--- config.mk ---
export PLATFORM = asap7
export DESIGN_NAME = sort_mem_flat
export DESIGN_NICKNAME = d
export VERILOG_FILES = /design/src/rtl/sort_mem_if.sv /design/src/rtl/sort_mem.sv /design/src/flat_wrapper.sv
export SDC_FILE = /design/constraint.sdc
export NUM_CORES = 1
export LEC_CHECK = 0
export ABC_AREA = 1
export CAP_MARGIN = 25
export CORE_UTILIZATION = 65
export CORNER = TC
export DETAILED_ROUTE_END_ITERATION = 10
export DONT_BUFFER_PORTS = 1
export GPL_ROUTABILITY_DRIVEN = 0
export PLACE_DENSITY = 0.84
export SYNTH_ARGS = -nofsm -noshare
export SYNTH_HDL_FRONTEND = slang
export SYNTH_SLANG_ARGS = --single-unit
--- constraint.sdc ---
# times in ps, capacitances in fF
create_clock -name clk -period 310 [get_ports clk]
set_input_delay 77.5 -clock clk [delete_from_list [all_inputs] [get_ports clk]]
set_output_delay 77.5 -clock clk [all_outputs]
set_load 5 [all_outputs]
--- src/rtl/sort_mem_if.sv ---
// rtl/sort_mem_if.sv - read/write channel bundle between the sort datapath and sort_mem
interface sort_mem_if #(
    parameter int ADDR_WDTH = 4,
    parameter int DATA_WDTH = 32,
    parameter int RESP_WDTH = 1
);
    logic                 ar_valid;
    logic                 ar_ready;
    logic [ADDR_WDTH-1:0] ar_address;
    logic                 r_valid;
    logic                 r_ready;
    logic [DATA_WDTH-1:0] r_data;
    logic [RESP_WDTH-1:0] r_resp;
    logic                 aw_valid;
    logic                 aw_ready;
    logic [ADDR_WDTH-1:0] aw_address;
    logic                 w_valid;
    logic                 w_ready;
    logic [DATA_WDTH-1:0] w_data;
    logic                 b_valid;
    logic                 b_ready;
    logic [RESP_WDTH-1:0] b_resp;

    // datapath side
    modport master (
        output ar_valid, ar_address, r_ready,
        output aw_valid, aw_address, w_valid, w_data, b_ready,
        input  ar_ready, r_valid, r_data, r_resp,
        input  aw_ready, w_ready, b_valid, b_resp
    );

    // memory side
    modport slave (
        input  ar_valid, ar_address, r_ready,
        input  aw_valid, aw_address, w_valid, w_data, b_ready,
        output ar_ready, r_valid, r_data, r_resp,
        output aw_ready, w_ready, b_valid, b_resp
    );
endinterface

--- src/rtl/sort_mem.sv ---
// rtl/sort_mem.sv - word memory with independent read/write handshake FSMs; SORT_MEM_CLR_EN clears storage on rst
module sort_mem #(
    parameter int ADDR_WDTH = 4,
    parameter int DATA_WDTH = 32,
    parameter int RESP_WDTH = 1,
    parameter int MEM_DEPTH = 16
) (
    input logic     clk,
    input logic     rst,
    sort_mem_if.slave bus
);
    localparam int                   NWORDS    = 1 << ADDR_WDTH;
    localparam logic [ADDR_WDTH:0]   DEPTH     = (ADDR_WDTH+1)'(MEM_DEPTH);
    localparam logic [RESP_WDTH-1:0] RESP_OKAY = '0;
    localparam logic [RESP_WDTH-1:0] RESP_ERR  = RESP_WDTH'(1);

    typedef enum logic {RD_IDLE, RD_RESP} rd_state_t;
    typedef enum logic {WR_IDLE, WR_RESP} wr_state_t;

    logic [DATA_WDTH-1:0] mem [NWORDS];

    rd_state_t            rd_state_q;
    logic                 ar_ready_q, r_valid_q;
    logic [DATA_WDTH-1:0] r_data_q;
    logic [RESP_WDTH-1:0] r_resp_q;

    wr_state_t            wr_state_q;
    logic                 aw_got_q, w_got_q;
    logic                 aw_ready_q, w_ready_q, b_valid_q;
    logic [RESP_WDTH-1:0] b_resp_q;
    logic [ADDR_WDTH-1:0] aw_addr_q;
    logic [DATA_WDTH-1:0] w_data_q;

    logic                 rd_in_range;
    logic                 aw_hs, w_hs, aw_got_d, w_got_d;
    logic                 wr_commit, wr_in_range;
    logic [ADDR_WDTH-1:0] wr_addr;
    logic [DATA_WDTH-1:0] wr_data;

    // Handshake decode; a commit uses either the captured beat or the one landing now
    always_comb begin
        rd_in_range = {1'b0, bus.ar_address} < DEPTH;
        aw_hs       = bus.aw_valid && aw_ready_q;
        w_hs        = bus.w_valid && w_ready_q;
        aw_got_d    = aw_got_q || aw_hs;
        w_got_d     = w_got_q || w_hs;
        wr_addr     = aw_got_q ? aw_addr_q : bus.aw_address;
        wr_data     = w_got_q ? w_data_q : bus.w_data;
        wr_in_range = {1'b0, wr_addr} < DEPTH;
        wr_commit   = !rst && (wr_state_q == WR_IDLE) && aw_got_d && w_got_d;
    end

    // Read FSM: sample the word on AR, hold it until R is consumed
    always_ff @(posedge clk) begin
        if (rst) begin
            rd_state_q <= RD_IDLE;
            ar_ready_q <= 1'b0;
            r_valid_q  <= 1'b0;
            r_data_q   <= '0;
            r_resp_q   <= RESP_OKAY;
        end else begin
            case (rd_state_q)
                RD_IDLE: begin
                    ar_ready_q <= 1'b1;
                    if (bus.ar_valid && ar_ready_q) begin
                        r_data_q   <= rd_in_range ? mem[bus.ar_address] : '0;
                        r_resp_q   <= rd_in_range ? RESP_OKAY : RESP_ERR;
                        r_valid_q  <= 1'b1;
                        ar_ready_q <= 1'b0;
                        rd_state_q <= RD_RESP;
                    end
                end
                default: begin
                    if (bus.r_ready) begin
                        r_valid_q  <= 1'b0;
                        ar_ready_q <= 1'b1;
                        rd_state_q <= RD_IDLE;
                    end
                end
            endcase
        end
    end

    // Write FSM: collect AW and W in any order, commit on the second, then answer on B
    always_ff @(posedge clk) begin
        if (rst) begin
            wr_state_q <= WR_IDLE;
            aw_got_q   <= 1'b0;
            w_got_q    <= 1'b0;
            aw_ready_q <= 1'b0;
            w_ready_q  <= 1'b0;
            b_valid_q  <= 1'b0;
            b_resp_q   <= RESP_OKAY;
            aw_addr_q  <= '0;
            w_data_q   <= '0;
        end else begin
            case (wr_state_q)
                WR_IDLE: begin
                    if (aw_hs) aw_addr_q <= bus.aw_address;
                    if (w_hs)  w_data_q  <= bus.w_data;
                    if (wr_commit) begin
                        aw_got_q   <= 1'b0;
                        w_got_q    <= 1'b0;
                        aw_ready_q <= 1'b0;
                        w_ready_q  <= 1'b0;
                        b_valid_q  <= 1'b1;
                        b_resp_q   <= wr_in_range ? RESP_OKAY : RESP_ERR;
                        wr_state_q <= WR_RESP;
                    end else begin
                        aw_got_q   <= aw_got_d;
                        w_got_q    <= w_got_d;
                        aw_ready_q <= !aw_got_d;
                        w_ready_q  <= !w_got_d;
                    end
                end
                default: begin
                    if (bus.b_ready) begin
                        b_valid_q  <= 1'b0;
                        aw_ready_q <= 1'b1;
                        w_ready_q  <= 1'b1;
                        wr_state_q <= WR_IDLE;
                    end
                end
            endcase
        end
    end

`ifdef SORT_MEM_CLR_EN
    // Storage: cleared while rst is high, otherwise written on an in-range commit
    always_ff @(posedge clk) begin
        if (rst) begin
            for (int i = 0; i < NWORDS; i++) mem[i] <= '0;
        end else if (wr_commit && wr_in_range) begin
            mem[wr_addr] <= wr_data;
        end
    end
`else
    // Storage: contents survive reset; written only on an in-range commit
    always_ff @(posedge clk) begin
        if (wr_commit && wr_in_range) mem[wr_addr] <= wr_data;
    end
`endif

    assign bus.ar_ready = ar_ready_q;
    assign bus.r_valid  = r_valid_q;
    assign bus.r_data   = r_data_q;
    assign bus.r_resp   = r_resp_q;
    assign bus.aw_ready = aw_ready_q;
    assign bus.w_ready  = w_ready_q;
    assign bus.b_valid  = b_valid_q;
    assign bus.b_resp   = b_resp_q;
endmodule

--- src/flat_wrapper.sv ---
// flat-port wrapper written by rule: the top's interface ports become plain ports
module sort_mem_flat 
#(
    parameter int ADDR_WDTH = 4,
    parameter int DATA_WDTH = 32,
    parameter int RESP_WDTH = 1,
    parameter int MEM_DEPTH = 16
)
  (clk, rst, bus_ar_valid, bus_ar_address, bus_r_ready, bus_aw_valid, bus_aw_address, bus_w_valid, bus_w_data, bus_b_ready, bus_ar_ready, bus_r_valid, bus_r_data, bus_r_resp, bus_aw_ready, bus_w_ready, bus_b_valid, bus_b_resp);
  sort_mem_if #(.ADDR_WDTH(ADDR_WDTH), .DATA_WDTH(DATA_WDTH), .RESP_WDTH(RESP_WDTH)) bus_i ();
  input logic clk;
  input logic rst;
  input wire logic [$bits(bus_i.ar_valid)-1:0] bus_ar_valid;
  input wire logic [$bits(bus_i.ar_address)-1:0] bus_ar_address;
  input wire logic [$bits(bus_i.r_ready)-1:0] bus_r_ready;
  input wire logic [$bits(bus_i.aw_valid)-1:0] bus_aw_valid;
  input wire logic [$bits(bus_i.aw_address)-1:0] bus_aw_address;
  input wire logic [$bits(bus_i.w_valid)-1:0] bus_w_valid;
  input wire logic [$bits(bus_i.w_data)-1:0] bus_w_data;
  input wire logic [$bits(bus_i.b_ready)-1:0] bus_b_ready;
  output wire logic [$bits(bus_i.ar_ready)-1:0] bus_ar_ready;
  output wire logic [$bits(bus_i.r_valid)-1:0] bus_r_valid;
  output wire logic [$bits(bus_i.r_data)-1:0] bus_r_data;
  output wire logic [$bits(bus_i.r_resp)-1:0] bus_r_resp;
  output wire logic [$bits(bus_i.aw_ready)-1:0] bus_aw_ready;
  output wire logic [$bits(bus_i.w_ready)-1:0] bus_w_ready;
  output wire logic [$bits(bus_i.b_valid)-1:0] bus_b_valid;
  output wire logic [$bits(bus_i.b_resp)-1:0] bus_b_resp;
  assign bus_i.ar_valid = bus_ar_valid;
  assign bus_i.ar_address = bus_ar_address;
  assign bus_i.r_ready = bus_r_ready;
  assign bus_i.aw_valid = bus_aw_valid;
  assign bus_i.aw_address = bus_aw_address;
  assign bus_i.w_valid = bus_w_valid;
  assign bus_i.w_data = bus_w_data;
  assign bus_i.b_ready = bus_b_ready;
  assign bus_ar_ready = bus_i.ar_ready;
  assign bus_r_valid = bus_i.r_valid;
  assign bus_r_data = bus_i.r_data;
  assign bus_r_resp = bus_i.r_resp;
  assign bus_aw_ready = bus_i.aw_ready;
  assign bus_w_ready = bus_i.w_ready;
  assign bus_b_valid = bus_i.b_valid;
  assign bus_b_resp = bus_i.b_resp;
  sort_mem #(.ADDR_WDTH(ADDR_WDTH), .DATA_WDTH(DATA_WDTH), .RESP_WDTH(RESP_WDTH), .MEM_DEPTH(MEM_DEPTH)) u_core (.clk(clk), .rst(rst), .bus(bus_i));
endmodule
* Word level (Yosys, flattened, before mapping) *
Memories as Yosys holds them, arrays and structs flattened. A register that Yosys moved wholly into a read port is not among the register bits.
Cells that the tools add are included.

cells by class
  equality and inequality tests = 2
  muxes and demuxes = 25
  bitwise gates (word level) = 2
  reduce and logical (&&, ||, !) cells = 18

operators with widths
  kind                                           count
  2-to-1 mux 32 bit                              1
  2-to-1 mux 1 bit                               23
  AND reduction 2 bit                            5
  logical AND 1 bit                              6
  2-to-1 mux 4 bit                               1
  inequality test 2 bit (second input constant)  2
  nonzero test 2 bit                             2
  zero test 1 bit                                3
  logical OR 1 bit                               2
  inverter 1 bit                                 2

storage, ports and cells
  register bits = 45
  RAM bits = 512
  input bits = 47
  output and inout bits = 39
  logic and storage cells = 59
  memories = 1

memory list
  name        words  bits a word  rd ports  clocked after Yosys merged registers in  wr ports  RTL line        RTL
  u_core.mem  16     32           1         1                                        1         sort_mem.sv:20  logic [DATA_WDTH-1:0] mem [NWORDS];

* Logic depth before layout (Yosys ltp) *
Gate-level depths: netlist of the first run.

  depth in word-level cells = 6
  depth in mapped cells = 11
  mapped depth without buffers = 8

* Worst setup path before layout of the first run *
Ideal clock, no wire load.

  kind = input -> register
  from = in rst
  to = mem u_core.mem[0][29]
  setup time = 20.4 ps
  arrival = 269.3 ps
  required time = 289.6 ps
  path slack = 20.3 ps
  stages = 9
  path buffers = 3
  path through = BUFx3 > INVx2 > NAND2x1 > NOR2x2 > NAND2x1 > BUFx6f > BUFx3 > OAI21x1 > NAND2x2

between the ends
  word-level cells in the longest chain between the ends = 6

ends and longest elaborated chain
  element                                 RTL line            RTL
  from (decl)                             flat_wrapper.sv:12  input logic rst;
  zero test 1 bit                         sort_mem.sv:50      wr_commit = !rst && (wr_state_q == WR_IDLE) && aw_got_d && w_got_d;
  logical AND 1 bit (3 in a row)          sort_mem.sv:50
  2-to-1 mux 1 bit                        sort_mem.sv:140     if (wr_commit && wr_in_range) mem[wr_addr] <= wr_data;
  2-to-1 mux 1 bit (not written as such)  sort_mem.sv:140
  to (decl)                               sort_mem.sv:20

No other way between the ends.

* Worst setup path in the final report of the first run *
  from = reg u_core.aw_got_q
  to = mem u_core.mem[11][8]

between the ends
  word-level cells in the longest chain between the ends = 5
  elaborated cells on any way between the ends = 6
  those cells by class = 3 x mux; 3 x reduce/logical

ends and longest elaborated chain
  element                                 RTL line         RTL
  from (decl)                             sort_mem.sv:28   logic aw_got_q, w_got_q;
  from (signal assigned)                  sort_mem.sv:110  aw_got_q <= aw_got_d;
  logical OR 1 bit                        sort_mem.sv:45   aw_got_d = aw_got_q || aw_hs;
  logical AND 1 bit (2 in a row)          sort_mem.sv:50
  2-to-1 mux 1 bit                        sort_mem.sv:140
  2-to-1 mux 1 bit (not written as such)  sort_mem.sv:140

Several ways; a longest one is shown, not always the timed one.

==> metrics.yaml, run 1 <==
outcome:
  status: "complete, but fails checks"
  violations: "max-slew violations, negative setup slack"
yosys:
  synth_area_per_cell_um2: 0.138
  netlist_top_cells_area: "DFFHQNx1 29%, OAI21x1 12%, NAND2x1 9.1%, NAND3x1 9.0%, NAND3x2 8.9%"
  synth_top_cell_by_area: "DFFHQNx1"
  synth_compound_area_share_pct: 23.3
  synth_xor_area_share_pct: 0
  synth_area_um2: 591
  synth_cells: 4290
  synth.yosys.seq_area_share_pct: 29.1
  synth_cell_types: 33
  synth.top_cell.area_share_pct: 29.1
  synthAdderAreaFrac_pct: 0
  synth_comb_area_leader: "simple AND/OR/NAND/NOR gates"
  ys_seq_elements: 589
  ys_warn_count: 1
  yosys.area_share.simple_pct: 34.3
setup_path:
  cp.depth: 10
  critical-path-max-stage-delay_ps: 54
  required_ps: 387
  path_class: "reg -> reg"
  path_delay_family: "simple AND/OR/NAND/NOR gates"
  crit_top_cell: "NAND2x2"
  reg2reg_from: "u_core.aw_got_q"
  crit_slowest_cell: "DFFHQNx1"
  reg2reg_slack_ps: -30
  cp.arrival_ps: 417
  end_kind: "flip-flop"
  critPathLaunchType: "flip-flop"
  crit_path_start: "u_core.aw_got_q"
  cp_num_buf_inv: 4
  rr_worst_depth: 10
  path_cells: "BUFx6f > INVx8 > NAND2x2 > NAND2x2 > INVx5 > NOR2x1 > NAND2x2 > BUFx24 > OAI21x1 > NAND2x2"
  critPathMaxFanout: 48
global_routing:
  grt_usage_pct: 13.9
  grt_max_degree: 225
  overflow: 0
  grt_pass1_vias: 33600
  grt_pass1_wl_um: 18400
sta:
  finalCritPeriodShare_pct: 110
  worst_pin_slew_ps: 549
  period_minus_slack_ps: 340
  rsz0062_at_grt: "yes"
  skew_ps: 9.47
  finalMaxSlewViolations: 77
  setup_tns_ps: -1281
  hold_violations: 0
  fmax_ghz: 2.94
  setup-violations-final: 162
  fin_ws_ps: -30.0
  relSlewSlack_pct: -71.6
route:
  wl_um: 12300
  drc_errors: 0
  dr.first_iter.drc_count: 510
  vias: 36700
  m2_length_um: 4140
  vias_per_cell: 7.85
  dr_wl_m4_um: 1400
  dr.pass1.iters: 4
  wl_per_cell_um: 2.64
  dr_wl_m3_um: 6460
  detail-route-antenna-nets: 0
hold_path:
  hold_path.class: "in -> reg"
  min_path_cells: 2
  hold_start: "bus_w_data[26]"
clocking:
  cts_tree: "built"
  path_clk_slew_ps: 18
  clock-sinks: 589
  cts_max_level: 2
  cts_buffers: 34
  cts_buffer_depth: 3
  clkLatencyLatePin_ps: 97
  cts_root_buffer: "BUFx8"
pwr:
  pwr-share-clk_pct: 29.0
  p_switching_w: 0.00198
  p_int_w: 0.00412
  seqPwrFrac_pct: 44.9
  ir_drop_mv: 5.05
  powerDensity_nw_per_um2: 9750
  power_leakage_nw: 570
  p_comb_share_pct: 26.0
  p_sw_share_pct: 32.4
die:
  die_h_um: 32.1
  die-area_um2: 1030
  initial_core_util_pct: 65.5
  core_um2: 901
  rows: 111
  io_pins: 86
  die_w_um: 32.1
layout:
  regArea_um2: 172
  multiInputGateArea_um2: 341
  mostFrequentLayoutCell: "NAND2x1"
  area_growth_pct: 6.00
  num-nets-final: 4417
  final_cells: 4673
  fillers: 3920
  n_antenna_cell: 0
  drive_gt1_share_pct: 24.1
  final_cell_mix: "610 x NAND2x1, 601 x OAI21x1, 588 x DFFHQNx1"
placement:
  io_buffers: 0
  place_hpwl_um: 7870
  dp.cells: 4498
job:
  max-cap-violations: 0
## Yosys cell counts
master    number
BUFx10         3
INVx8          1
BUFx3         93
AO32x1         1
INVx1        561
DFFHQNx1     589
INVx4          1
AO21x1       131
BUFx16f        5
BUFx8          2
NAND2x2      207
OA211x2        6
OA21x2        99
NAND2x1      612
AND2x2         1
TIELOx1        1
BUFx5         17
BUFx4f        22
OAI21x1      601
OR3x1          6
INVx2         11
INVx5          1
NOR2x2         8
BUFx4          8
NAND3x1      332
AOI21x1      389
NAND3x2      180
AND2x4         1
BUFx6f       110
BUFx2        117
NOR2x1       126
BUFx12f       47
INVx3          1
## routing by layer
layer | GRT usage [%] | vias to the layer above | share of wire [%]
M1 | - | 13600 | -
M2 | 32.2 | 20600 | 34
M3 | 30.6 | 2288 | 52
M4 | 1.67 | 216 | 11
M5 | 2.42 | 0 | 2.8
M6 | 0 | 0 | 0
M7 | 0 | - | 0
## power by group through the flow
stage               combinational, W  sequential [W]  clock (W)
floorplan                    0.00138         0.00281          0
finish                       0.00159         0.00274    0.00177
detailed placement           0.00150         0.00282          0
CTS                          0.00153         0.00275    0.00176
global placement             0.00149         0.00282          0
global route                 0.00165         0.00275    0.00183
## worst reg2reg max path, stage delays in order (launching register included)
cell and delay [ps]:
DFFHQNx1 54, BUFx6f 28, INVx8 11, NAND2x2 14, NAND2x2 21, INVx5 16, NOR2x1 16, NAND2x2 27
BUFx24 36, OAI21x1 81, NAND2x2 19
## per-stage QoR
stage | hold slack (ps) | utilization, % | instance area (um^2) | total power (W) | worst slack [ps]
finish | 6.65 | 69.5 | 626 | 0.00610 | -30.0
global route | 0.172 | 69.5 | 626 | 0.00622 | -42.6
CTS | 0.0478 | 67.9 | 612 | 0.00604 | 0.0515
detailed placement | 62.2 | 65.8 | 593 | 0.00433 | -99.1
global placement | 61.6 | 65.8 | 593 | 0.00431 | -90.8
floorplan | 60.6 | - | 591 | 0.00419 | 20.3
## path summary, 6_finish.rpt
path / end
min: u_core.w_data_q[26]
max: u_core.mem[11][8]
max reg2reg: u_core.mem[11][8]
min reg2reg: u_core.mem[15][21]
## sequential cells by signal, summed over array words and instances, names as in the netlist
| name | cells |
|---|---|
| u_core.mem | 512 |
| u_core.bus.r_data | 32 |
| u_core.w_data_q | 32 |
| u_core.aw_addr_q | 4 |
| u_core.aw_got_q | 1 |
| u_core.bus.ar_ready | 1 |
| u_core.bus.aw_ready | 1 |
| u_core.bus.b_valid | 1 |
| u_core.bus.r_valid | 1 |
| u_core.bus.w_ready | 1 |
| u_core.rd_state_q | 1 |
| u_core.w_got_q | 1 |
| u_core.wr_state_q | 1 |
## layout make-up
type                    count  area share, %
clock buffers              55           2.22
clock inverters             6         0.0815
inverters                 576           4.16
multi-input cells        2700           54.5
flip-flops and latches    589           27.4
well taps                 278           1.29
tie cells                   2         0.0140
repair buffers            466           10.3
repair inverters            1         0.0140
## cells by family after synthesis
kind of cell,after synthesis
AND/OR/NAND/NOR,1473
AO/OA/AOI/OAI,1227
buffers and inverters,1000
flip-flops,589
other,1
## what timing repair did
action / 4_1_cts / 5_1_grt
gates resized for setup: 4 / 101
endpoints found under the hold margin: 40 / 1
pin swaps: 0 / 64
hold buffers: 63 / 1
cloned: 0 / 17
setup buffers: 3 / 29
setup endpoints to repair: 65 / 373
Note: power is estimated with default switching activity, not from simulation.
==> run 2: changes to the inputs <==
==> constraint.sdc (replaced) <==
# times in ps, capacitances in fF
create_clock -name clk -period 310 [get_ports clk]
set_input_delay 15.5 -clock clk [delete_from_list [all_inputs] [get_ports clk]]
set_output_delay 15.5 -clock clk [all_outputs]
set_load 5 [all_outputs]
==> run 2 against run 1 <==
Compared with the run above: the flow finishes with violations (negative setup slack); flip-flop and latch count stayed put; highest routed layer is now M7; maximum frequency increased by 2.1%; sequential power is essentially flat; die area is the same; sequential share of layout area fell by 1.6 points; first-iteration DRC count is 28% higher; via count rose by 8.1%; global-route usage is 1.2 points higher; clock power grew 5%; hold slack lost 0.20 ps.
==> metrics.yaml, run 2 (same netlist as run 1, synthesis figures left out) <==
clocking:
  cts_root_buffer: "BUFx8"
  clkLatencyLatePin_ps: 97
  path_clk_slew_ps: 18
  cts_buffer_depth: 3
  cts_max_level: 2
  cts_tree: "built"
  cts_buffers: 35
  clock-sinks: 589
route:
  vias_per_cell: 8.04
  vias: 39700
  drc_errors: 0
  detail-route-antenna-nets: 0
  dr.pass1.iters: 6
  wl_um: 14700
  dr.first_iter.drc_count: 655
  wl_per_cell_um: 2.98
pwr:
  p_total_w: 0.00639
  ir_drop_mv: 5.02
  power_leakage_nw: 647
  powerDensity_nw_per_um2: 9620
setup_path:
  crit_top_cell: "BUFx6f"
  critPathMaxFanout: 12
  reg2reg_slack_ps: -23
  r2r-end: "u_core.mem[10][23]"
  required_ps: 387
  critPathLaunchType: "flip-flop"
  reg2reg_from: "u_core.aw_got_q"
  end_kind: "flip-flop"
  cp_num_buf_inv: 5
  rr_worst_depth: 11
  cp.arrival_ps: 410
  path_class: "reg -> reg"
  critical-path-max-stage-delay_ps: 60
  path_delay_family: "buffers and inverters"
  crit_slowest_cell: "DFFHQNx1"
  path_cells: "BUFx6f > NAND2x1 > NAND2x2 > BUFx6f > INVx5 > NOR2x1 > NAND2x2 > BUFx6f > BUFx6f > OAI21x1 > NAND2x1"
hold_path:
  hold_path.class: "in -> reg"
  hold_start: "bus_w_data[8]"
  min_path_cells: 4
  whs_endpoint: "u_core.mem[6][8]"
sta:
  finalMaxSlewViolations: 0
  timing.hold.ws_ps: 6.45
  finalCritPeriodShare_pct: 107
  period_minus_slack_ps: 333
  skew_ps: 10.1
  fmax_ghz: 3.00
  fin_ws_ps: -23.1
  worst_pin_slew_ps: 258
  relSlewSlack_pct: 19.4
  hold_violations: 0
  rsz0062_at_grt: "yes"
  setup-violations-final: 485
global_routing:
  grt_max_degree: 101
  overflow: 0
  grt_pass1_wl_um: 19800
  grt_pass1_vias: 35000
  grt_usage_pct: 15.0
die:
  rows: 111
  die_w_um: 32.1
  initial_core_util_pct: 65.5
  io_pins: 86
  die_h_um: 32.1
  die-area_um2: 1030
  core_um2: 901
outcome:
  status: "complete, but fails checks"
  violations: "negative setup slack"
placement:
  io_buffers: 0
  dp.cells: 4486
  place_hpwl_um: 7850
  pre_cts_ws_ps: -64.7
layout:
  final_util_pct: 73.7
  largest_reg_flops: 512
  mostFrequentLayoutCell: "NAND2x1"
  final_cell_mix: "611 x NAND2x1, 601 x OAI21x1, 588 x DFFHQNx1"
  area_growth_pct: 12.5
  final_cells: 4933
  top_register: "u_core.mem"
  multiInputGateArea_um2: 344
  fillers: 3248
  drive_gt1_share_pct: 28.8
  num-nets-final: 4678
  regArea_um2: 172
  n_antenna_cell: 0
job:
  max-cap-violations: 0
[run 2: cell types whose count changed in the layout (fill, tap and decap cells not counted), moves of 3 or more]
cell | previous run | this run
BUFx4f | 13 | 29
BUFx3 | 153 | 129
NAND3x2 | 184 | 210
BUFx24 | 12 | 15
NAND3x1 | 328 | 302
BUFx12f | 46 | 116
BUFx10 | 19 | 13
BUFx2 | 71 | 262
INVx6 | 5 | 1
BUFx16f | 40 | 45
BUFx8 | 5 | 11
[run 2: metrics by stage]
| stage | area [um^2] | TNS (ps) |
|---|---|---|
| 3_5_place_dp | 592 | -1874 |
| 6_report | 665 | -5376 |
| 5_1_grt | 665 | -7372 |
| 2_1_floorplan | 591 | 0 |
| 3_3_place_gp | 592 | -1693 |
| 4_1_cts | 628 | -107 |
[run 2: area by class of cell]
cell class / count / area share, %
timing repair buffer: 725 / 14.8
clock inverter: 7 / 0.0987
clock buffer: 54 / 2.19
sequential: 589 / 25.8
tap: 278 / 1.22
multi-input combinational: 2700 / 51.8
inverter: 576 / 4.00
timing repair inverter: 2 / 0.0263
tie: 2 / 0.0132
[run 2: tightest hold or removal path: cells and delay by family]
family | cells | cell delay, ps
AND/OR/NAND/NOR | 2 | 23
AO/OA/AOI/OAI | 1 | 37
buffers and inverters | 1 | 34
[run 2: worst max path at each step]
stage                         from                    end  slack [ps]  cells after the start
2_1_floorplan  u_core.bus.aw_ready       u_core.mem[4][0]          33                      9
3_3_place_gp     bus_ar_address[0]  u_core.bus.r_data[18]         -60                     11
3_5_place_dp     bus_ar_address[0]  u_core.bus.r_data[18]         -65                     11
4_1_cts            u_core.aw_got_q     u_core.mem[15][26]          -7                      8
5_1_grt            u_core.aw_got_q     u_core.mem[10][23]         -26                     11
6_report           u_core.aw_got_q     u_core.mem[10][23]         -23                     11
[run 2: what timing repair did]
action / in CTS / in global routing
setup endpoints to repair: 79 / 425
hold buffers: 263 / 0
endpoints found under the hold margin: 442 / 0
setup buffers: 8 / 73
gates cloned: 1 / 42
pin swaps: 0 / 51
[run 2: power by group]
group          leakage [nW]  switching (W)  internal, W
combinational           494        0.00114     0.000651
clock                  23.3       0.000849     0.000996
sequential              130       0.000128      0.00262
total                   647        0.00212      0.00427
[run 2: per-layer routing]
| metal | GRT usage (%) | vias up | wire length (um) |
|---|---|---|---|
| M4 | 2.15 | 350 | 2100 |
| M6 | 0 | 6 | 2 |
| M5 | 1.86 | 10 | 438 |
| M3 | 33.1 | 3238 | 7710 |
| M7 | 0 | - | 26 |
| M1 | - | 14100 | - |
| M2 | 35.3 | 21900 | 4400 |
